Note: the PDK is modified. The flow below ran on ASAP7 with modified .lib files, in which the cells' delays, pin capacitances and power were randomly rescaled. The results are therefore not those of the original ASAP7. The other PDK files (.lef, .gds, wire RC) are unchanged.

[src/rtl/seq_pattern_tx.sv]
`default_nettype none
// ============================================================================
// Module   : seq_pattern_tx
// Purpose  : Serial pattern transmitter. Shifts a captured PAT_W-bit pattern
//            out MSB-first, repeated repeat_cnt times, honouring stall/abort.
//            Define SEQ_PATTERN_TX_GAP_EN for a one-cycle gap between copies.
// Revision : 1.0 - initial release
// ============================================================================
module seq_pattern_tx #(
    parameter int PAT_W = 4,
    parameter int CNT_W = 8
) (
    input  logic             clk,
    input  logic             rst_n,
    input  logic             start,
    input  logic [PAT_W-1:0] pattern,
    input  logic [CNT_W-1:0] repeat_cnt,
    input  logic             stall,
    input  logic             abort,
    output logic             valid,
    output logic             d_out,
    output logic             busy,
    output logic             pat_sent,
    output logic             done
);

    localparam int                 c_idx_w    = (PAT_W > 1) ? $clog2(PAT_W) : 1;
    localparam logic [c_idx_w-1:0] c_last_idx = c_idx_w'(PAT_W - 1);
    localparam logic [CNT_W-1:0]   c_one      = CNT_W'(1);

    generate
        if (PAT_W < 2) begin : g_bad_pat_w
            $error("seq_pattern_tx: PAT_W must be at least 2");
        end
    endgenerate

    typedef enum logic [1:0] {
        ST_IDLE = 2'd0,
        ST_SEND = 2'd1,
        ST_DONE = 2'd2
`ifdef SEQ_PATTERN_TX_GAP_EN
        ,
        ST_GAP  = 2'd3
`endif
    } state_t;

    state_t             r_state;
    logic [PAT_W-1:0]   pat_q;
    logic [CNT_W-1:0]   rep_q;
    logic [c_idx_w-1:0] bit_idx;

    logic w_emit;

    // A bit goes out only in an unstalled, unaborted SEND cycle.
    assign w_emit = (r_state == ST_SEND) && !stall && !abort;

    always_ff @(posedge clk or negedge rst_n) begin
        if (!rst_n) begin
            r_state <= ST_IDLE;
            pat_q   <= '0;
            rep_q   <= '0;
            bit_idx <= '0;
        end else begin
            case (r_state)
                ST_IDLE: begin
                    if (start) begin
                        pat_q   <= pattern;
                        rep_q   <= repeat_cnt;
                        bit_idx <= c_last_idx;
                        r_state <= (repeat_cnt != '0) ? ST_SEND : ST_DONE;
                    end
                end
                ST_SEND: begin
                    if (abort) begin
                        r_state <= ST_IDLE;
                    end else if (!stall) begin
                        if (bit_idx != '0) begin
                            bit_idx <= bit_idx - c_idx_w'(1);
                        end else begin
                            bit_idx <= c_last_idx;
                            rep_q   <= rep_q - c_one;
                            if (rep_q == c_one) begin
                                r_state <= ST_DONE;
                            end else begin
`ifdef SEQ_PATTERN_TX_GAP_EN
                                r_state <= ST_GAP;
`else
                                r_state <= ST_SEND;
`endif
                            end
                        end
                    end
                end
`ifdef SEQ_PATTERN_TX_GAP_EN
                ST_GAP: begin
                    r_state <= abort ? ST_IDLE : ST_SEND;
                end
`endif
                ST_DONE: begin
                    r_state <= ST_IDLE;
                end
                default: begin
                    r_state <= ST_IDLE;
                end
            endcase
        end
    end

    always_comb begin
        valid    = w_emit;
        d_out    = w_emit ? pat_q[bit_idx] : 1'b0;
        busy     = (r_state != ST_IDLE);
        pat_sent = w_emit && (bit_idx == '0);
        done     = (r_state == ST_DONE);
    end

endmodule
`default_nettype wire

[config.mk]
export PLATFORM = asap7
export DESIGN_NAME = seq_pattern_tx
export DESIGN_NICKNAME = d
export VERILOG_FILES = /design/src/rtl/seq_pattern_tx.sv
export SDC_FILE = /design/constraint.sdc
export NUM_CORES = 1
export LEC_CHECK = 0
export BUFFER_PORTS_ARGS = -buffer_cell BUFx2_ASAP7_75t_R
export CORE_MARGIN = 1
export CORE_UTILIZATION = 36
export CORNER = WC
export CTS_CLUSTER_SIZE = 12
export DETAILED_ROUTE_END_ITERATION = 12
export MAX_ROUTING_LAYER = M5
export SLEW_MARGIN = 0
export SYNTH_ARGS = -nofsm -noshare
export SYNTH_HDL_FRONTEND = slang
export SYNTH_SLANG_ARGS = --single-unit
export WC_NLDM_LIB_FILES = /design/modified/asap7sc7p5t_AO_RVT_SS_nldm_211120.lib /design/modified/asap7sc7p5t_INVBUF_RVT_SS_nldm_220122.lib /design/modified/asap7sc7p5t_OA_RVT_SS_nldm_211120.lib /design/modified/asap7sc7p5t_SIMPLE_RVT_SS_nldm_211120.lib /design/modified/asap7sc7p5t_SEQ_RVT_SS_nldm_220123.lib
[constraint.sdc]
# times in ps, capacitances in fF
create_clock -name clk -period 460 [get_ports clk]
set_input_delay 23 -clock clk [delete_from_list [all_inputs] [get_ports clk]]
set_output_delay 23 -clock clk [all_outputs]
set_load 10 [all_outputs]
[asap7_excerpts/config.mk]
# Some lines of asap7/config.mk
# A value set with ?= is a default, which the design's own settings replace.
export DONT_USE_CELLS          = *x1p*_ASAP7* *xp*_ASAP7*
export DONT_USE_CELLS          += SDF* ICG*
export IO_PLACER_H             ?= M4
export IO_PLACER_V             ?= M5
export MIN_ROUTING_LAYER       ?= M2
export MIN_CLK_ROUTING_LAYER   ?= M4
export MAX_ROUTING_LAYER       ?= M7
[asap7_excerpts/tech.lef]
# Some lines of asap7/lef/asap7_tech_1x_201209.lef
LAYER M1
  TYPE ROUTING ;
  DIRECTION VERTICAL ;
  PITCH 0.036 ;
  WIDTH 0.018 ;
END M1
LAYER M2
  TYPE ROUTING ;
  DIRECTION HORIZONTAL ;
  WIDTH 0.018 ;
  PITCH 0.045 0.036 ;
END M2
LAYER M3
  TYPE ROUTING ;
  DIRECTION VERTICAL ;
  PITCH 0.036 ;
  WIDTH 0.018 ;
END M3
LAYER M4
  TYPE ROUTING ;
  DIRECTION HORIZONTAL ;
  PITCH 0.048 ;
  WIDTH 0.024 ;
END M4
LAYER M5
  TYPE ROUTING ;
  DIRECTION VERTICAL ;
  PITCH 0.048 ;
  WIDTH 0.024 ;
END M5
LAYER M6
  TYPE ROUTING ;
  DIRECTION HORIZONTAL ;
  PITCH 0.064 ;
  WIDTH 0.032 ;
END M6
LAYER M7
  TYPE ROUTING ;
  DIRECTION VERTICAL ;
  PITCH 0.064 ;
  WIDTH 0.032 ;
  TYPE ROUTING ;
  DIRECTION VERTICAL ;
END M7
# Some lines of asap7/lef/asap7sc7p5t_28_R_1x_220121a.lef
SITE asap7sc7p5t
  CLASS CORE ;
  SIZE 0.054 BY 0.270 ;
END asap7sc7p5t
[asap7_excerpts/setRC.tcl]
# Some lines of asap7/setRC.tcl
# Resistance in kohm and capacitance in fF, per um of wire. Final timing uses extracted values instead.
set_layer_rc -layer M2 -resistance 4.62311E-02 -capacitance 1.84542E-01
set_layer_rc -layer M3 -resistance 3.63251E-02 -capacitance 1.53955E-01
set_layer_rc -layer M4 -resistance 2.03083E-02 -capacitance 1.89434E-01
set_layer_rc -layer M5 -resistance 1.93005E-02 -capacitance 1.71593E-01
set_layer_rc -layer M6 -resistance 1.18619E-02 -capacitance 1.76146E-01
set_layer_rc -layer M7 -resistance 1.25311E-02 -capacitance 1.47030E-01
set_wire_rc -signal -resistance 3.23151E-02 -capacitance 1.73323E-01
set_wire_rc -clock -resistance 5.13971E-02 -capacitance 1.44549E-01
[asap7_excerpts/modified/cells.lib]
/* modified .lib (not the original values) */
/* An excerpt, not the whole library; the values are the modified ones that the flow read. Cells:
   for some kinds of gate, the type with the most total area after synthesis of run 1. It also
   covers part of the worst setup path after synthesis of run 1. Some of that path's arcs have their
   delay table, with only the index points near the path's slews and loads. Where several tables fit
   an arc's edges, the slowest sets its delay; tables that set no delay on this path are left out.
   The other tables are samples, cut to their first index points. Units and nominal conditions, the
   same in each file, are given once. Other cells, attributes and tables are omitted. */
/* /design/modified/asap7sc7p5t_AO_RVT_SS_nldm_211120.lib (modified) */
library (asap7sc7p5t_AO_RVT_SS_nldm_211120) {
  delay_model : table_lookup;
  capacitive_load_unit (1,ff);
  leakage_power_unit : "1pW";
  time_unit : "1ps";
  voltage_unit : "1V";
  nom_voltage : 0.63;
  lu_table_template (delay_template_7x7_x1) {
    variable_1 : input_net_transition;
    variable_2 : total_output_net_capacitance;
  }
  power_lut_template (power_template_7x7_x1) {
    variable_1 : input_transition_time;
    variable_2 : total_output_net_capacitance;
  }
  cell (AO21x1_ASAP7_75t_R) {
    area : 0.08748;
    leakage_power () {
      value : 1324.32;
    }
    pin (Y) {
      direction : output;
      function : "(A1 * A2) + (B)";
      max_capacitance : 46.08;
      timing () {
        related_pin : "A1";
        timing_sense : positive_unate;
        timing_type : combinational;
        cell_rise (delay_template_7x7_x1) {
          index_1 ("5, 10, 20");
          index_2 ("0.72, 1.44, 2.88");
          values ( \
            "17.4166, 21.1227, 27.9509", \
            "18.3078, 22.0162, 28.8433", \
            "20.0317, 23.7158, 30.5452" \
          );
        }
      }
      internal_power () {
        related_pin : "B";
        when : "(!A1 * !A2)";
        rise_power (power_template_7x7_x1) {
          index_1 ("5, 10, 20");
          index_2 ("0.72, 1.44");
          values ( \
            "0.108989, 0.112564", \
            "0.105832, 0.109546", \
            "0.100027, 0.103313" \
          );
        }
      }
    }
    pin (A1) {
      direction : input;
      capacitance : 0.679148;
    }
    pin (A2) {
      direction : input;
      capacitance : 0.697293;
    }
    pin (B) {
      direction : input;
      capacitance : 0.698466;
    }
  }
}
/* /design/modified/asap7sc7p5t_INVBUF_RVT_SS_nldm_220122.lib (modified) */
library (asap7sc7p5t_INVBUF_RVT_SS_nldm_211120) {
  lu_table_template (delay_template_7x7_x1) {
    variable_1 : input_net_transition;
    variable_2 : total_output_net_capacitance;
  }
  cell (BUFx12f_ASAP7_75t_R) {
    area : 0.26244;
    leakage_power () {
      value : 10523.3;
    }
    pin (Y) {
      direction : output;
      function : "A";
      max_capacitance : 368.64;
      timing () {
        related_pin : "A";
        timing_sense : positive_unate;
        timing_type : combinational;
        cell_rise (delay_template_7x7_x1) {
          index_1 ("5, 10, 20");
          index_2 ("5.76, 11.52");
          values ( \
            "19.8722, 23.6129", \
            "21.6799, 25.4216", \
            "25.1355, 28.8529" \
          );
        }
      }
    }
    pin (A) {
      direction : input;
      capacitance : 2.15403;
    }
  }
  cell (INVx1_ASAP7_75t_R) {
    area : 0.04374;
    leakage_power () {
      value : 615.227;
    }
    pin (Y) {
      direction : output;
      function : "!A";
      max_capacitance : 46.08;
    }
    pin (A) {
      direction : input;
      capacitance : 0.64243;
    }
  }
  cell (INVx2_ASAP7_75t_R) {
    area : 0.05832;
    pin (Y) {
      direction : output;
      function : "!A";
      max_capacitance : 92.16;
      timing () {
        related_pin : "A";
        timing_sense : negative_unate;
        timing_type : combinational;
        cell_rise (delay_template_7x7_x1) {
          index_1 ("40, 80");
          index_2 ("1.44, 2.88");
          values ( \
            "21.9694, 29.9493", \
            "29.0229, 40.0784" \
          );
        }
      }
    }
    pin (A) {
      direction : input;
      capacitance : 1.23139;
    }
  }
}
/* /design/modified/asap7sc7p5t_OA_RVT_SS_nldm_211120.lib (modified) */
library (asap7sc7p5t_OA_RVT_SS_nldm_211120) {
  lu_table_template (delay_template_7x7_x1) {
    variable_1 : input_net_transition;
    variable_2 : total_output_net_capacitance;
  }
  cell (OA21x2_ASAP7_75t_R) {
    area : 0.10206;
    pin (Y) {
      direction : output;
      function : "(A1 * B) + (A2 * B)";
      max_capacitance : 92.16;
      timing () {
        related_pin : "B";
        timing_sense : positive_unate;
        timing_type : combinational;
        when : "(A1 * !A2)";
        cell_rise (delay_template_7x7_x1) {
          index_1 ("80, 160");
          index_2 ("5.76, 11.52");
          values ( \
            "47.2454, 61.1294", \
            "56.3499, 70.3473" \
          );
        }
      }
    }
    pin (A1) {
      direction : input;
      capacitance : 0.646386;
    }
    pin (A2) {
      direction : input;
      capacitance : 0.684084;
    }
    pin (B) {
      direction : input;
      capacitance : 0.669826;
    }
  }
  cell (OAI21x1_ASAP7_75t_R) {
    area : 0.11664;
    leakage_power () {
      value : 1393.72;
    }
    pin (Y) {
      direction : output;
      function : "(!A1 * !A2) + (!B)";
      max_capacitance : 46.08;
    }
    pin (A1) {
      direction : input;
      capacitance : 1.29558;
    }
    pin (A2) {
      direction : input;
      capacitance : 1.1017;
    }
    pin (B) {
      direction : input;
      capacitance : 1.47113;
    }
  }
}
/* /design/modified/asap7sc7p5t_SIMPLE_RVT_SS_nldm_211120.lib (modified) */
library (asap7sc7p5t_SIMPLE_RVT_SS_nldm_211120) {
  lu_table_template (delay_template_7x7_x1) {
    variable_1 : input_net_transition;
    variable_2 : total_output_net_capacitance;
  }
  power_lut_template (power_template_7x7_x1) {
    variable_1 : input_transition_time;
    variable_2 : total_output_net_capacitance;
  }
  cell (AND3x1_ASAP7_75t_R) {
    area : 0.08748;
    leakage_power () {
      value : 1055.46;
    }
    pin (Y) {
      direction : output;
      function : "(A * B * C)";
      max_capacitance : 46.08;
      timing () {
        related_pin : "C";
        timing_sense : positive_unate;
        timing_type : combinational;
        cell_rise (delay_template_7x7_x1) {
          index_1 ("20, 40, 80");
          index_2 ("2.88, 5.76, 11.52");
          values ( \
            "36.964, 50.059, 75.5998", \
            "39.5703, 52.6669, 78.2129", \
            "44.0873, 57.3228, 82.8911" \
          );
        }
      }
      internal_power () {
        related_pin : "C";
        rise_power (power_template_7x7_x1) {
          index_1 ("5, 10");
          index_2 ("0.72, 1.44, 2.88");
          values ( \
            "0.0848095, 0.0879611, 0.0912016", \
            "0.0827856, 0.0858671, 0.0891044" \
          );
        }
      }
    }
    pin (A) {
      direction : input;
      capacitance : 0.543181;
    }
    pin (B) {
      direction : input;
      capacitance : 0.506022;
    }
    pin (C) {
      direction : input;
      capacitance : 0.50524;
    }
  }
  cell (NAND2x1_ASAP7_75t_R) {
    area : 0.08748;
    leakage_power () {
      value : 499.751;
    }
    pin (Y) {
      direction : output;
      function : "(!A) + (!B)";
      max_capacitance : 46.08;
      timing () {
        related_pin : "A";
        timing_sense : negative_unate;
        timing_type : combinational;
        cell_rise (delay_template_7x7_x1) {
          index_1 ("5, 10, 20");
          index_2 ("0.72, 1.44, 2.88");
          values ( \
            "14.3414, 18.8888, 27.7922", \
            "15.9167, 20.5032, 29.4434", \
            "19.3061, 23.8648, 32.8053" \
          );
        }
      }
    }
    pin (A) {
      direction : input;
      capacitance : 1.08213;
    }
    pin (B) {
      direction : input;
      capacitance : 1.0816;
    }
  }
  cell (NOR2x1_ASAP7_75t_R) {
    area : 0.08748;
    leakage_power () {
      value : 1027.92;
    }
    pin (Y) {
      direction : output;
      function : "(!A * !B)";
      max_capacitance : 46.08;
      timing () {
        related_pin : "A";
        timing_sense : negative_unate;
        timing_type : combinational;
        cell_rise (delay_template_7x7_x1) {
          index_1 ("5, 10");
          index_2 ("0.72, 1.44");
          values ( \
            "15.4786, 20.6402", \
            "17.2902, 22.4902" \
          );
        }
      }
    }
    pin (A) {
      direction : input;
      capacitance : 0.855587;
    }
    pin (B) {
      direction : input;
      capacitance : 0.869645;
    }
  }
  cell (OR3x1_ASAP7_75t_R) {
    area : 0.08748;
    leakage_power () {
      value : 672.974;
    }
    pin (Y) {
      direction : output;
      function : "(A) + (B) + (C)";
      max_capacitance : 46.08;
      timing () {
        related_pin : "A";
        timing_sense : positive_unate;
        timing_type : combinational;
        cell_rise (delay_template_7x7_x1) {
          index_1 ("5, 10");
          index_2 ("0.72, 1.44, 2.88");
          values ( \
            "15.0156, 18.8196, 26.1089", \
            "16.3769, 20.1996, 27.5232" \
          );
        }
      }
    }
    pin (A) {
      direction : input;
      capacitance : 0.538195;
    }
    pin (B) {
      direction : input;
      capacitance : 0.500685;
    }
    pin (C) {
      direction : input;
      capacitance : 0.501196;
    }
  }
  cell (TIEHIx1_ASAP7_75t_R) {
    area : 0.04374;
    leakage_power () {
      value : 0.56426;
    }
    pin (H) {
      direction : output;
      function : "1";
    }
  }
}
/* /design/modified/asap7sc7p5t_SEQ_RVT_SS_nldm_220123.lib (modified) */
library (asap7sc7p5t_SEQ_RVT_SS_nldm_220123) {
  lu_table_template (delay_template_7x7) {
    variable_1 : input_net_transition;
    variable_2 : total_output_net_capacitance;
  }
  power_lut_template (passive_power_template_7x1) {
    variable_1 : input_transition_time;
  }
  cell (DFFASRHQNx1_ASAP7_75t_R) {
    area : 0.37908;
    leakage_power () {
      value : 2682.94;
    }
    pin (QN) {
      direction : output;
      function : "IQN";
      max_capacitance : 46.08;
      timing () {
        related_pin : "CLK";
        timing_sense : non_unate;
        timing_type : rising_edge;
        cell_fall (delay_template_7x7) {
          index_1 ("5, 10");
          index_2 ("2.88, 5.76");
          values ( \
            "91.4267, 109.511", \
            "93.06, 111.132" \
          );
        }
      }
    }
    pin (CLK) {
      direction : input;
      capacitance : 0.577196;
      internal_power () {
        when : "(!D * !RESETN * !SETN * !QN)";
        rise_power (passive_power_template_7x1) {
          index_1 ("5, 10");
          values ( \
            "0.26109, 0.259156" \
          );
        }
      }
    }
    pin (D) {
      direction : input;
      capacitance : 0.701989;
    }
    pin (RESETN) {
      direction : input;
      capacitance : 0.936353;
    }
    pin (SETN) {
      direction : input;
      capacitance : 1.36513;
    }
    ff (IQN,IQNN) {
      clear : "!SETN";
      clocked_on : "CLK";
      next_state : "!D";
      preset : "!RESETN";
    }
  }
}
Results with the modified .lib:
* Yosys cells after proc, flatten, opt, wreduce, memory -nomap -nowiden
Index checks and enable logic that the tools add are counted.
Word-level totals: register bits after elaboration 16, input bits 17, output and inout bits 5, word-level logic and storage cells 51
Operators by class: $add $sub $neg 2, magnitude comparators 1, equal/unequal tests 9, multiplexer cells 20, reduce and logical (&&, ||, !) cells 15
Operators with widths (count):
- 2-to-1 mux 8 bit | 4
- 2-to-1 mux 2 bit | 10
- one-hot mux 8 bit (2 select lines) | 1
- == test 8 x 1 -> 1 bit (second input constant) | 1
- inequality test 2 bit (second input constant) | 4
- one-hot mux 2 bit (2 select lines) | 2
- nonzero test 8 bit | 1
- subtractor 8 x 1 -> 8 bit (second input constant) | 1
- inequality test 3 bit (second input constant) | 2
- nonzero test 2 bit | 3
- AND reduction 5 bit | 1
- zero test 2 bit | 2
- AND reduction 4 bit | 1
- logical AND 1 bit | 3
- < comparator 2 x 3 -> 1 bit (second input constant) | 1
- AND reduction 3 bit | 1
- binary-select mux 1 bit (select 2 bit) | 1
- == test 2 x 1 -> 1 bit (second input constant) | 1
- == test 2 bit (second input constant) | 1
- zero test 1 bit | 2
- 2-to-1 mux 1 bit | 2
- AND reduction 2 bit | 1
- subtractor 2 x 1 -> 2 bit (second input constant) | 1

* Logic depth before layout (Yosys ltp)
Gate-level depths: netlist of run 1.
word-level depth 6, mapped depth 8, depth with buffers taken out 5

* Worst setup path before layout of run 1
OpenSTA, ideal clock, no wires.
kind flip-flop to output port, start point register r_state[0], end point output d_out, data arrival time 301.8 ps, data required time 437.0 ps, setup slack 135.2 ps, cell stages (with the launch flop) 5, buffers on the path 0, cell sequence DFFASRHQNx1 INVx2 AND2x2 AND3x1 OA21x2
On the way: word-level cells in the longest chain between the ends 4
Ends and longest elaborated chain:
- from (decl) | line 47 | state_t r_state;
- from (signal assigned) | line 70 | r_state <= (repeat_cnt != '0) ? ST_SEND : ST_DONE;
- == test 2 x 1 -> 1 bit | line 55 | assign w_emit = (r_state == ST_SEND) && !stall && !abort;
- logical AND 1 bit (2 in a row) | line 55
- net valid | line 20 | output logic valid,
- 2-to-1 mux 1 bit | line 111 | d_out = w_emit ? pat_q[bit_idx] : 1'b0;
- to (decl) | line 21 | output logic d_out,
The timed path passes the listed nets, and every way through them passes these cells.

* Worst setup path in the final report of run 1
start point register r_state[0], end point output d_out
On the way: word-level cells in the longest chain between the ends 4
Ends and longest elaborated chain (line):
- == test 2 x 1 -> 1 bit | 55
- logical AND 1 bit (2 in a row) | 55
- 2-to-1 mux 1 bit | 111
Every way passes these cells.

* Cells and area after synthesis of run 1, for the excerpt's cell types
Instances and area:
- DFFASRHQNx1 | count 16, total area 6.065 um^2
- AO21x1 | count 12, total area 1.050 um^2
- AND3x1 | count 11, total area 0.962 um^2
- INVx1 | count 16, total area 0.700 um^2
- OAI21x1 | count 5, total area 0.583 um^2
- BUFx12f | count 2, total area 0.525 um^2
- NAND2x1 | count 4, total area 0.350 um^2
- NOR2x1 | count 4, total area 0.350 um^2
- OR3x1 | count 4, total area 0.350 um^2
- INVx2 | count 2, total area 0.117 um^2
- OA21x2 | count 1, total area 0.102 um^2
- TIEHIx1 | count 1, total area 0.044 um^2
- types not in the excerpt (15) | count 37, total area 4.184 um^2
- total | count 115, total area 15.382 um^2

* Worst setup path after synthesis of run 1, arc by arc
OpenSTA, ideal clock, no wires.
Launch: kind flip-flop to output port, clock arrival at the launching flip-flop 0.0 ps
Arcs:
- DFFASRHQNx1 | timing arc CLK -> QN, edge in and out rise -> fall, slew at the input 0.0 ps, load capacitance 4.90 fF, arc delay 102.5 ps
- INVx2 | timing arc A -> Y, edge in and out fall -> rise, slew at the input 69.5 ps, load capacitance 2.58 fF, arc delay 35.3 ps
- AND2x2 | timing arc B -> Y, edge in and out rise -> rise, slew at the input 42.4 ps, load capacitance 2.95 fF, arc delay 31.5 ps
- AND3x1 | timing arc C -> Y, edge in and out rise -> rise, slew at the input 20.2 ps, load capacitance 10.67 fF, arc delay 71.9 ps
- OA21x2 | timing arc B -> Y, edge in and out rise -> rise, slew at the input 108.4 ps, load capacitance 10.00 fF, arc delay 60.7 ps
End of the path: data arrival time 301.8 ps, data required time 437.0 ps, setup slack 135.2 ps

Results with the modified .lib:
==> impl_metrics.env, run 1 <==
export IMPL_power_frac_seq_pct=39.6
export IMPL_clk_latency_ps=65
export IMPL_ys_types=27
export IMPL_cts_setup_buffers=0
export IMPL_row_count=23
export IMPL_m2_length_microns=115
export IMPL_worstPathCellList="INVx2 -> AND2x2 -> AND3x1 -> OA21x2 -> BUFx2"
export IMPL_wire_per_inst_microns=1.45
export IMPL_cts_clk_slew_worst_paths_ps=52
export IMPL_end_kind="output port"
export IMPL_fp_dieH_microns=8.54
export IMPL_wl_m4_microns=23
export IMPL_syn_avg_cell_area_sq_um=0.134
export IMPL_syn_area_sq_um=15.4
export IMPL_crit_path_top_delay_cell="DFFASRHQNx1"
export IMPL_grt_pass1_vias=1152
export IMPL_sw_frac_of_total_pct=39.4
export IMPL_powerDensity_mw_per_mm2=10800
export IMPL_worst_pin_slew_ps=128
export IMPL_arrival_ps=369
export IMPL_path_depth=5
export IMPL_power_switching_w=0.0000830
export IMPL_clock_sinks=16
export IMPL_drc=0
export IMPL_hold_viol=0
export IMPL_max_stage_delay_ps=123
export IMPL_area_growth_pct=26.5
export IMPL_pwr_share_clk_pct=12.3
export IMPL_drv_cap=0
export IMPL_wl_m3_microns=151
export IMPL_cts_buffers=3
export IMPL_cts_tree="done"
export IMPL_p_leak_nw=135
export IMPL_wirelength_microns=304
export IMPL_cts_resized=0
export IMPL_setup_tns_final_ps=0
export IMPL_ys_seq_area_share_pct=39.4
export IMPL_io_pins=22
export IMPL_synth_cells=115
export IMPL_drt_iter0_markers=35
export IMPL_rsz0062_at_grt="no"
export IMPL_slew_headroom_pct=59.9
export IMPL_core_area_sq_um=40.2
export IMPL_gp_congestion=0.507
export IMPL_hold_path_class="input pin to register"
export IMPL_cp_max_fo=7
export IMPL_start_kind="register"
export IMPL_crit_type="register to output port"
export IMPL_viasPerCell=5.83
export IMPL_cts_path_max_buffers=2
export IMPL_ys_warnings_count=1
export IMPL_share_comb_of_total_power_pct=48.2
export IMPL_fmax_mhz=2550
export IMPL_grt_use_total_pct=7.24
export IMPL_finalMaxSlewViolations=0
export IMPL_cp_required_ps=437
export IMPL_critical_path_top_delay_family="flip-flops"
export IMPL_cts_htree_levels=1
export IMPL_diodes=0
export IMPL_drive_above_1_share_pct=35.4
export IMPL_finalNetCount=182
export IMPL_fin_skew_ps=6.17
export IMPL_cts_root_buffer="BUFx2"
export IMPL_period_share_pct=85.3
export IMPL_grt_remaining_overflow=0
export IMPL_cp_num_buf_inv=2
export IMPL_run_status="complete, no violations"
export IMPL_drtPass1Iterations=3
export IMPL_dr_total_vias=1225
export IMPL_portBuffers=21
export IMPL_r2r_cells=5
export IMPL_start_util_pct=38.2
export IMPL_antenna_left=0
export IMPL_die_w_microns=8.54
export IMPL_dp_hpwl_microns=241
export IMPL_final_fill_count=216
export IMPL_p_int_w=0.000127
export IMPL_die_area_sq_um=72.9
export IMPL_grt_max_degree=17
export IMPL_whs_path_depth=3
export IMPL_period_needed_ps=392
export IMPL_synth_seq_cells=16
export IMPL_ir_worst_vdd_v=0.00264
export IMPL_r2r_slack_ps=119
export IMPL_utilization_pct=48.4
export IMPL_setup_violations=0
export IMPL_grt_first_pass_wirelength_microns=502
[flip-flops by register name, summed over array words and instances, names as in the netlist]
signal,cells
r_state,2
bit_idx,2
pat_q,4
rep_q,8
[power groups by stage]
stage          clock [W]  sequential [W]  combinational, W
3_3_place_gp           0       0.0000841         0.0000989
4_1_cts        0.0000263       0.0000832          0.000101
3_5_place_dp           0       0.0000846         0.0000992
6_report       0.0000258       0.0000833          0.000101
2_1_floorplan          0       0.0000781          0.000104
5_1_grt        0.0000271       0.0000846          0.000106
[cells by family (layout without fill, tap and decap cells)]
logic type	count (synthesis)	count (layout)	synth area share, %
AO/OA/AOI/OAI	38	38	27.7
AND/OR/NAND/NOR	35	35	20.6
buffers and inverters	25	59	12.0
flip-flops	16	16	39.4
other	1	16	0.284
[path summary, 6_finish.rpt]
check / from / end
setup reg to reg: r_state[0] / rep_q[3]
min in group asynchronous: rst_n / pat_q[3]
hold / removal: start / r_state[1]
setup / recovery: r_state[0] / d_out
max in group asynchronous: rst_n / rep_q[7]
hold reg to reg: rep_q[4] / rep_q[4]
[cells in the final DEF (no fill, tap or decap)]
cell	count
OR4x1	1
TIEHIx1	16
AND3x1	11
INVx2	2
AO221x1	1
BUFx10	1
OR5x1	2
OA21x2	1
DFFASRHQNx1	16
OAI21x1	5
OA211x2	3
AO22x1	7
OA22x2	1
NOR2x1	4
OA33x2	1
AND2x2	7
BUFx2	40
AO32x1	2
OR3x1	4
AOI21x1	2
AO21x1	12
AND4x1	2
AO21x2	2
NAND2x1	4
AOI22x1	1
INVx1	16
[metrics by stage]
step                      area [sq um]  hold WS, ps  instances  total power, W  setup slack (ps)
final                             19.5         2.20        210        0.000211              67.6
after global routing              19.5      0.00974        210        0.000217              54.0
after CTS                         19.5        0.323        210        0.000211              65.9
after detailed placement          17.9         53.2        191        0.000184               129
after global placement            17.9         53.4        191        0.000183               135
after floorplan                   16.0        -1.86        130        0.000182               135
[layer usage]
metal	GRT usage, %	part of all wire [%]	up-vias
M4	1.36	7.6	18
M2	12.7	38	646
M1	-	-	486
M7	-	0	-
M6	-	0	0
M5	2.05	4.3	0
M3	11.0	50	75
[cell type report]
| class | instances | area (sq um) | area share [%] |
|---|---|---|---|
| multi-input combinational | 73 | 7.42 | 38.1 |
| timing repair buffer | 37 | 2.70 | 13.9 |
| tie | 16 | 0.700 | 3.60 |
| tap | 46 | 1.34 | 6.89 |
| inverter | 18 | 0.816 | 4.19 |
| clock buffer | 4 | 0.423 | 2.17 |
| sequential | 16 | 6.07 | 31.2 |
[worst min-delay path: cells and delay by family]
family | cells | cell delay [ps]
compound gates | 1 | 23
buf+inv | 2 | 48
[synth_stat cells]
library cell	instances	area [sq um]
AND2x2	7	0.612
AND3x1	11	0.962
AND4x1	2	0.204
AO21x1	12	1.05
AO21x2	2	0.204
AO221x1	1	0.146
AO22x1	7	0.919
AO32x1	2	0.233
AOI21x1	2	0.233
AOI22x1	1	0.146
BUFx12f	2	0.525
BUFx2	3	0.219
BUFx6f	2	0.292
DFFASRHQNx1	16	6.07
INVx1	16	0.700
INVx2	2	0.117
NAND2x1	4	0.350
NOR2x1	4	0.350
OA211x2	3	0.350
OA21x2	1	0.102
OA22x2	1	0.146
OA33x2	1	0.146
OAI21x1	5	0.583
OR3x1	4	0.350
OR4x1	1	0.102
OR5x1	2	0.233
TIEHIx1	1	0.0437
[timing repair]
action | in CTS | in global routing
hold endpoints to repair | 27 | 0
setup endpoints to repair | 0 | 0
hold buffers | 15 | 0
No activity file was read; power rests on OpenSTA's default activity.
==> run 2, diff against run 1 <==
--- a/config.mk
+++ b/config.mk
@@ -5,6 +5,7 @@
 export SDC_FILE = /design/constraint.sdc
 export NUM_CORES = 1
 export LEC_CHECK = 0
+export ABC_AREA = 1
 export BUFFER_PORTS_ARGS = -buffer_cell BUFx2_ASAP7_75t_R
 export CORE_MARGIN = 1
 export CORE_UTILIZATION = 36
Results with the modified .lib:
==> run 2 against run 1 <==
  * First-iteration DRC count decreased by 34%
  * Count of clock-buffer cells in the layout unchanged
  * Non-clock buffer count is 1 lower
  * Sequential share of layout area is 3.9 points lower
  * Highest routed layer unchanged
  * Largest power group unchanged
==> impl_metrics.env, run 2 <==
export IMPL_grt_remaining_overflow=0
export IMPL_setup_tns_final_ps=0
export IMPL_cp_required_ps=437
export IMPL_drive_above_1_share_pct=35.0
export IMPL_min_from="repeat_cnt[6]"
export IMPL_ff_latch_area_sq_um=6.07
export IMPL_diodes=0
export IMPL_io_pins=22
export IMPL_grt_pass1_vias=1352
export IMPL_pwr_share_clk_pct=9.3
export IMPL_area_growth_pct=25.6
export IMPL_r2r_cells=6
export IMPL_clk_latency_ps=67
export IMPL_rsz0062_at_grt="no"
export IMPL_syn_area_sq_um=17.7
export IMPL_die_w_microns=9.02
export IMPL_clock_sinks=16
export IMPL_cp_startpoint="r_state[0]"
export IMPL_ys_seq_area_share_pct=34.2
export IMPL_wire_per_inst_microns=1.42
export IMPL_grt_first_pass_wirelength_microns=588
export IMPL_sw_frac_of_total_pct=43.7
export IMPL_wl_m3_microns=173
export IMPL_wl_m4_microns=22
export IMPL_finalNetCount=218
export IMPL_period_share_pct=87.4
export IMPL_largest_reg_flops=8
export IMPL_hold_path_class="input pin to register"
export IMPL_start_kind="register"
export IMPL_hold_viol=0
export IMPL_cts_root_buffer="BUFx2"
export IMPL_drv_cap=0
export IMPL_synth_top_area_share_pct=34.2
export IMPL_cp_num_buf_inv=3
export IMPL_max_stage_delay_ps=113
export IMPL_whs_path_depth=5
export IMPL_ys_types=22
export IMPL_cts_tree="done"
export IMPL_cts_resized=0
export IMPL_yosysMostFrequentCell="INVx1"
export IMPL_final_cell_mix="BUFx2 (39), INVx1 (26), OAI21x1 (18)"
export IMPL_finish_instance_area_sq_um=22.3
export IMPL_wirelength_microns=355
export IMPL_final_fill_count=259
export IMPL_gp_congestion=0.497
export IMPL_drt_iter0_markers=23
export IMPL_critical_path_top_delay_family="buffers and inverters"
export IMPL_fp_dieH_microns=9.02
export IMPL_fin_skew_ps=7.53
export IMPL_p_int_w=0.000157
export IMPL_period_needed_ps=402
export IMPL_worstPathCellList="INVx4 -> AND3x1 -> INVx1 -> NOR2x1 -> BUFx2"
export IMPL_power_switching_w=0.000122
export IMPL_row_count=25
export IMPL_r2r_start="r_state[0]"
export IMPL_synthArstFlopShare_pct=100
export IMPL_path_depth=5
export IMPL_largest_register="rep_q"
export IMPL_dp_hpwl_microns=283
export IMPL_arrival_ps=379
export IMPL_run_status="complete, no violations"
export IMPL_power_frac_seq_pct=29.3
export IMPL_dpl_cell_area_sq_um=20.7
export IMPL_slew_headroom_pct=57.5
export IMPL_drc=0
export IMPL_drtPass1Iterations=2
export IMPL_utilization_pct=47.3
export IMPL_synth_seq_cells=16
export IMPL_synth_area_top_cells="DFFASRHQNx1 (34%), OAI21x1 (12%), AND2x2 (8.4%)"
export IMPL_portBuffers=21
export IMPL_die_area_sq_um=81.3
export IMPL_core_area_sq_um=47.0
export IMPL_finalMaxSlewViolations=0
export IMPL_hold_buffers=14
export IMPL_synth_main_ff_cell="DFFASRHQNx1"
export IMPL_viasPerCell=5.57
export IMPL_fmax_mhz=2490
export IMPL_powerDensity_mw_per_mm2=12500
export IMPL_synth_cells=150
export IMPL_crit_path_top_delay_cell="DFFASRHQNx1"
export IMPL_worst_pin_slew_ps=136
export IMPL_setup_violations=0
export IMPL_cts_clk_slew_worst_paths_ps=54
export IMPL_antenna_left=0
export IMPL_top_regs="rep_q: 8 flops, pat_q: 4 flops"
export IMPL_cts_buffers=3
export IMPL_end_kind="output port"
export IMPL_syn_avg_cell_area_sq_um=0.118
export IMPL_ir_worst_vdd_v=0.00238
export IMPL_grt_max_degree=17
export IMPL_final_common_cell="BUFx2"
export IMPL_cp_max_fo=7
export IMPL_synth_largest_area_cell="DFFASRHQNx1"
export IMPL_share_comb_of_total_power_pct=61.4
export IMPL_cts_setup_buffers=0
export IMPL_multiInputGateArea_sq_um=9.71
export IMPL_ys_warnings_count=1
export IMPL_netlist_top_cells_count="INVx1 (26), OAI21x1 (18), AND2x2 (17), AND3x1 (17), AO21x1 (17)"
export IMPL_p_leak_nw=162
export IMPL_cts_path_max_buffers=2
export IMPL_cts_htree_levels=1
export IMPL_dr_total_vias=1392
export IMPL_m2_length_microns=141
export IMPL_grt_use_total_pct=7.61
export IMPL_start_util_pct=37.7
export IMPL_crit_type="register to output port"
run 2: cell count changes in the layout (fill, tap and decap cells not counted), sizes merged, moves of 4 or more:
| cell | previous run | this run |
|---|---|---|
| AND3 | 11 | 17 |
| AND2 | 7 | 18 |
| AO21 | 14 | 18 |
| OA21 | 1 | 6 |
| AOI21 | 2 | 6 |
| INV | 18 | 28 |
| AO22 | 7 | 0 |
| OAI21 | 5 | 18 |
run 2: cells by family (layout without fill, tap and decap cells):
family                 count (synthesis)  count (layout)  share of synthesized area, %
AND/OR/NAND/NOR                       52              52                          26.6
AO/OA/AOI/OAI                         48              48                          28.2
buffers and inverters                 33              68                          10.8
flip-flops                            16              16                          34.2
other                                  1              16                         0.247
run 2: layout make-up:
| class | instances | share of cell area [%] |
|---|---|---|
| inverter | 28 | 5.76 |
| tap | 50 | 6.55 |
| timing repair buffer | 36 | 11.8 |
| tie | 16 | 3.14 |
| multi-input combinational | 100 | 43.6 |
| sequential | 16 | 27.2 |
| clock buffer | 4 | 1.90 |
run 2: per-layer routing:
metal	vias up	global-route usage, %	part of all wire (%)
M1	571	-	-
M3	68	11.4	49
M7	-	-	0
M5	0	2.29	4.8
M4	21	1.46	6.2
M6	0	-	0
M2	732	13.3	40
run 2: worst paths after layout:
check,endpoint,slack (ps)
setup / recovery,pat_sent,58
hold / removal,r_state[1],9
setup reg to reg,rep_q[5],113
hold reg to reg,bit_idx[1],87
max in group asynchronous,pat_q[1],411
min in group asynchronous,rep_q[4],12
run 2: power by group through the flow:
stage / Combinational (W) / Sequential (W) / Clock [W]
finish: 0.000171 / 0.0000816 / 0.0000260
global route: 0.000178 / 0.0000834 / 0.0000279
CTS: 0.000171 / 0.0000816 / 0.0000266
detailed placement: 0.000168 / 0.0000830 / 0
global placement: 0.000167 / 0.0000824 / 0
floorplan: 0.000161 / 0.0000787 / 0
run 2: worst reg2reg max path: cells and delay by family (launching register included):
family / cells / stage delay, ps
compound gates: 3 / 104
buf+inv: 1 / 35
simple gates: 2 / 80
flops: 1 / 108
run 2: metrics by stage:
stage / setup WS [ps] / std cells / total power [W] / hold WS [ps]
4_1_cts: 55.0 / 249 / 0.000279 / 0.512
2_1_floorplan: 120 / 165 / 0.000239 / -1.86
5_1_grt: 41.1 / 250 / 0.000289 / 6.85
3_3_place_gp: 123 / 231 / 0.000249 / 53.9
6_report: 57.9 / 250 / 0.000278 / 9.35
3_5_place_dp: 117 / 231 / 0.000251 / 54.8
==> run 3, diff against run 2 <==
--- a/config.mk
+++ b/config.mk
@@ -6,7 +6,7 @@
 export NUM_CORES = 1
 export LEC_CHECK = 0
 export ABC_AREA = 1
-export BUFFER_PORTS_ARGS = -buffer_cell BUFx2_ASAP7_75t_R
+export BUFFER_PORTS_ARGS = -buffer_cell BUFx4_ASAP7_75t_R
 export CORE_MARGIN = 1
 export CORE_UTILIZATION = 36
 export CORNER = WC
==> constraint.sdc (replaced) <==
# times in ps, capacitances in fF
create_clock -name clk -period 325 [get_ports clk]
set_input_delay 16.25 -clock clk [delete_from_list [all_inputs] [get_ports clk]]
set_output_delay 16.25 -clock clk [all_outputs]
set_load 10 [all_outputs]
Results with the modified .lib:
==> run 3 against run 2 <==
  * Worst setup slack lost 56 ps
  * Cell count grew 4.4%
  * Routed wire length grew 7.9%
  * Worst hold slack lost 6.6 ps
  * First-iteration DRC count shrank 39%
  * Clock power grew 43%
==> impl_metrics.env, run 3 (same netlist as run 2, synthesis figures left out) <==
export IMPL_diodes=0
export IMPL_portBuffers=21
export IMPL_holdWs_ps=2.75
export IMPL_antenna_left=0
export IMPL_slew_headroom_pct=58.9
export IMPL_setup_violations=0
export IMPL_busiest_layer="M2"
export IMPL_m2_length_microns=155
export IMPL_period_needed_ps=323
export IMPL_grt_remaining_overflow=0
export IMPL_worst_pin_slew_ps=132
export IMPL_grt_use_m4_pct=1.51
export IMPL_final_fill_count=260
export IMPL_drive_above_1_share_pct=40.3
export IMPL_largest_reg_flops=8
export IMPL_powerDensity_mw_per_mm2=17500
export IMPL_ir_worst_vdd_v=0.00403
export IMPL_path_depth=5
export IMPL_cts_tree="done"
export IMPL_r2r_slack_ps=9
export IMPL_dpl_worst_slack_ps=19.1
export IMPL_wl_m3_microns=184
export IMPL_max_stage_delay_ps=109
export IMPL_gp_congestion=0.585
export IMPL_p_int_w=0.000243
export IMPL_crit_path_top_delay_cell="DFFASRHQNx1"
export IMPL_rsz0062_at_grt="yes"
export IMPL_finalMaxSlewViolations=0
export IMPL_use_m3_pct=12.7
export IMPL_cp_required_ps=309
export IMPL_p_leak_nw=206
export IMPL_fp_dieH_microns=9.02
export IMPL_period_share_pct=99.3
export IMPL_row_count=25
export IMPL_grt_use_total_pct=8.29
export IMPL_die_w_microns=9.02
export IMPL_power_switching_w=0.000180
export IMPL_drt_iter0_markers=14
export IMPL_clock_sinks=16
export IMPL_fin_ws_ps=2.14
export IMPL_crit_type="register to output port"
export IMPL_final_cell_mix="BUFx2 (26), INVx1 (25), OAI21x1 (18)"
export IMPL_fmax_mhz=3100
export IMPL_hold_path_class="input pin to register"
export IMPL_whs_path_depth=3
export IMPL_power_frac_seq_pct=26.4
export IMPL_wl_m4_microns=27
export IMPL_critical_path_top_delay_family="flip-flops"
export IMPL_r2r_cells=7
export IMPL_wirelength_microns=383
export IMPL_top_regs="rep_q: 8 flops, pat_q: 4 flops"
export IMPL_core_area_sq_um=47.0
export IMPL_grt_pass1_vias=1436
export IMPL_arrival_ps=307
export IMPL_largest_register="rep_q"
export IMPL_cts_root_buffer="BUFx2"
export IMPL_drtPass1Iterations=3
export IMPL_finalNetCount=229
export IMPL_cts_clk_slew_worst_paths_ps=52
export IMPL_setup_tns_final_ps=0
export IMPL_grt_m2_usage_pct=14.4
export IMPL_utilization_pct=51.6
export IMPL_wire_per_inst_microns=1.47
export IMPL_grt_max_degree=17
export IMPL_viasPerCell=5.65
export IMPL_share_comb_of_total_power_pct=64.8
export IMPL_fin_skew_ps=7.16
export IMPL_cts_htree_levels=1
export IMPL_final_common_cell="BUFx2"
export IMPL_dr_total_vias=1474
export IMPL_io_pins=22
export IMPL_start_kind="register"
export IMPL_area_growth_pct=36.8
export IMPL_finalPower_w=0.000423
export IMPL_worstPathCellList="INVx4 -> AND2x4 -> AND3x4 -> OA21x2 -> BUFx6f"
export IMPL_clk_latency_ps=67
export IMPL_pwr_share_clk_pct=8.8
export IMPL_cp_max_fo=4
export IMPL_drc=0
export IMPL_run_status="complete, no violations"
export IMPL_cts_buffers=3
export IMPL_cts_path_max_buffers=2
export IMPL_sw_frac_of_total_pct=42.6
export IMPL_cp_num_buf_inv=2
export IMPL_die_area_sq_um=81.3
export IMPL_end_kind="output port"
export IMPL_hold_viol=0
export IMPL_dp_hpwl_microns=306
export IMPL_drv_cap=0
export IMPL_start_util_pct=37.7
export IMPL_grt_first_pass_wirelength_microns=646
[run 3: what timing repair did]
action / CTS / global route
gates resized for setup: 10 / 8
pin swaps: 0 / 2
endpoints found under the setup margin: 4 / 6
hold buffers: 11 / 1
setup buffers: 5 / 2
endpoints found under the hold margin: 21 / 1
[run 3: stage by stage]
step	instance area, sq um	cells
after CTS	23.8	258
after floorplan	18.4	165
after detailed placement	21.9	238
final	24.2	261
after global placement	21.9	238
after global routing	24.2	261
[run 3: layout make-up]
cell class	count	area (sq um)	area share, %
Clock buffer	4	0.423	1.74
Inverter	28	1.34	5.53
Multi-Input combinational cell	100	10.0	41.3
Sequential cell	16	6.07	25.0
Tap cell	50	1.46	6.01
Tie cell	16	0.700	2.89
Timing Repair Buffer	47	4.26	17.6
[run 3: power groups by stage]
stage	Combinational [W]	Clock (W)	Sequential, W
3_3_place_gp	0.000251	0	0.000117
2_1_floorplan	0.000228	0	0.000111
6_report	0.000274	0.0000371	0.000112
4_1_cts	0.000269	0.0000375	0.000112
3_5_place_dp	0.000252	0	0.000117
5_1_grt	0.000285	0.0000392	0.000113
[run 3: final timing paths]
path,startpoint,to
max,r_state[0],d_out
min,start,r_state[0]
max reg2reg,r_state[0],rep_q[6]
min reg2reg,rep_q[4],rep_q[4]
max in group asynchronous,rst_n,pat_q[1]
min in group asynchronous,rst_n,rep_q[4]
[run 3: worst min-delay path, delay by kind of cell]
family          cells  cell delay (ps)
simple gates        1               29
buf+inv             1               37
compound gates      1               14
[run 3: per-layer routing]
metal	part of all wire (%)	up-vias
M1	-	593
M2	40	787
M3	48	75
M4	7.0	19
M5	4.2	0
M6	0	0
M7	0	-
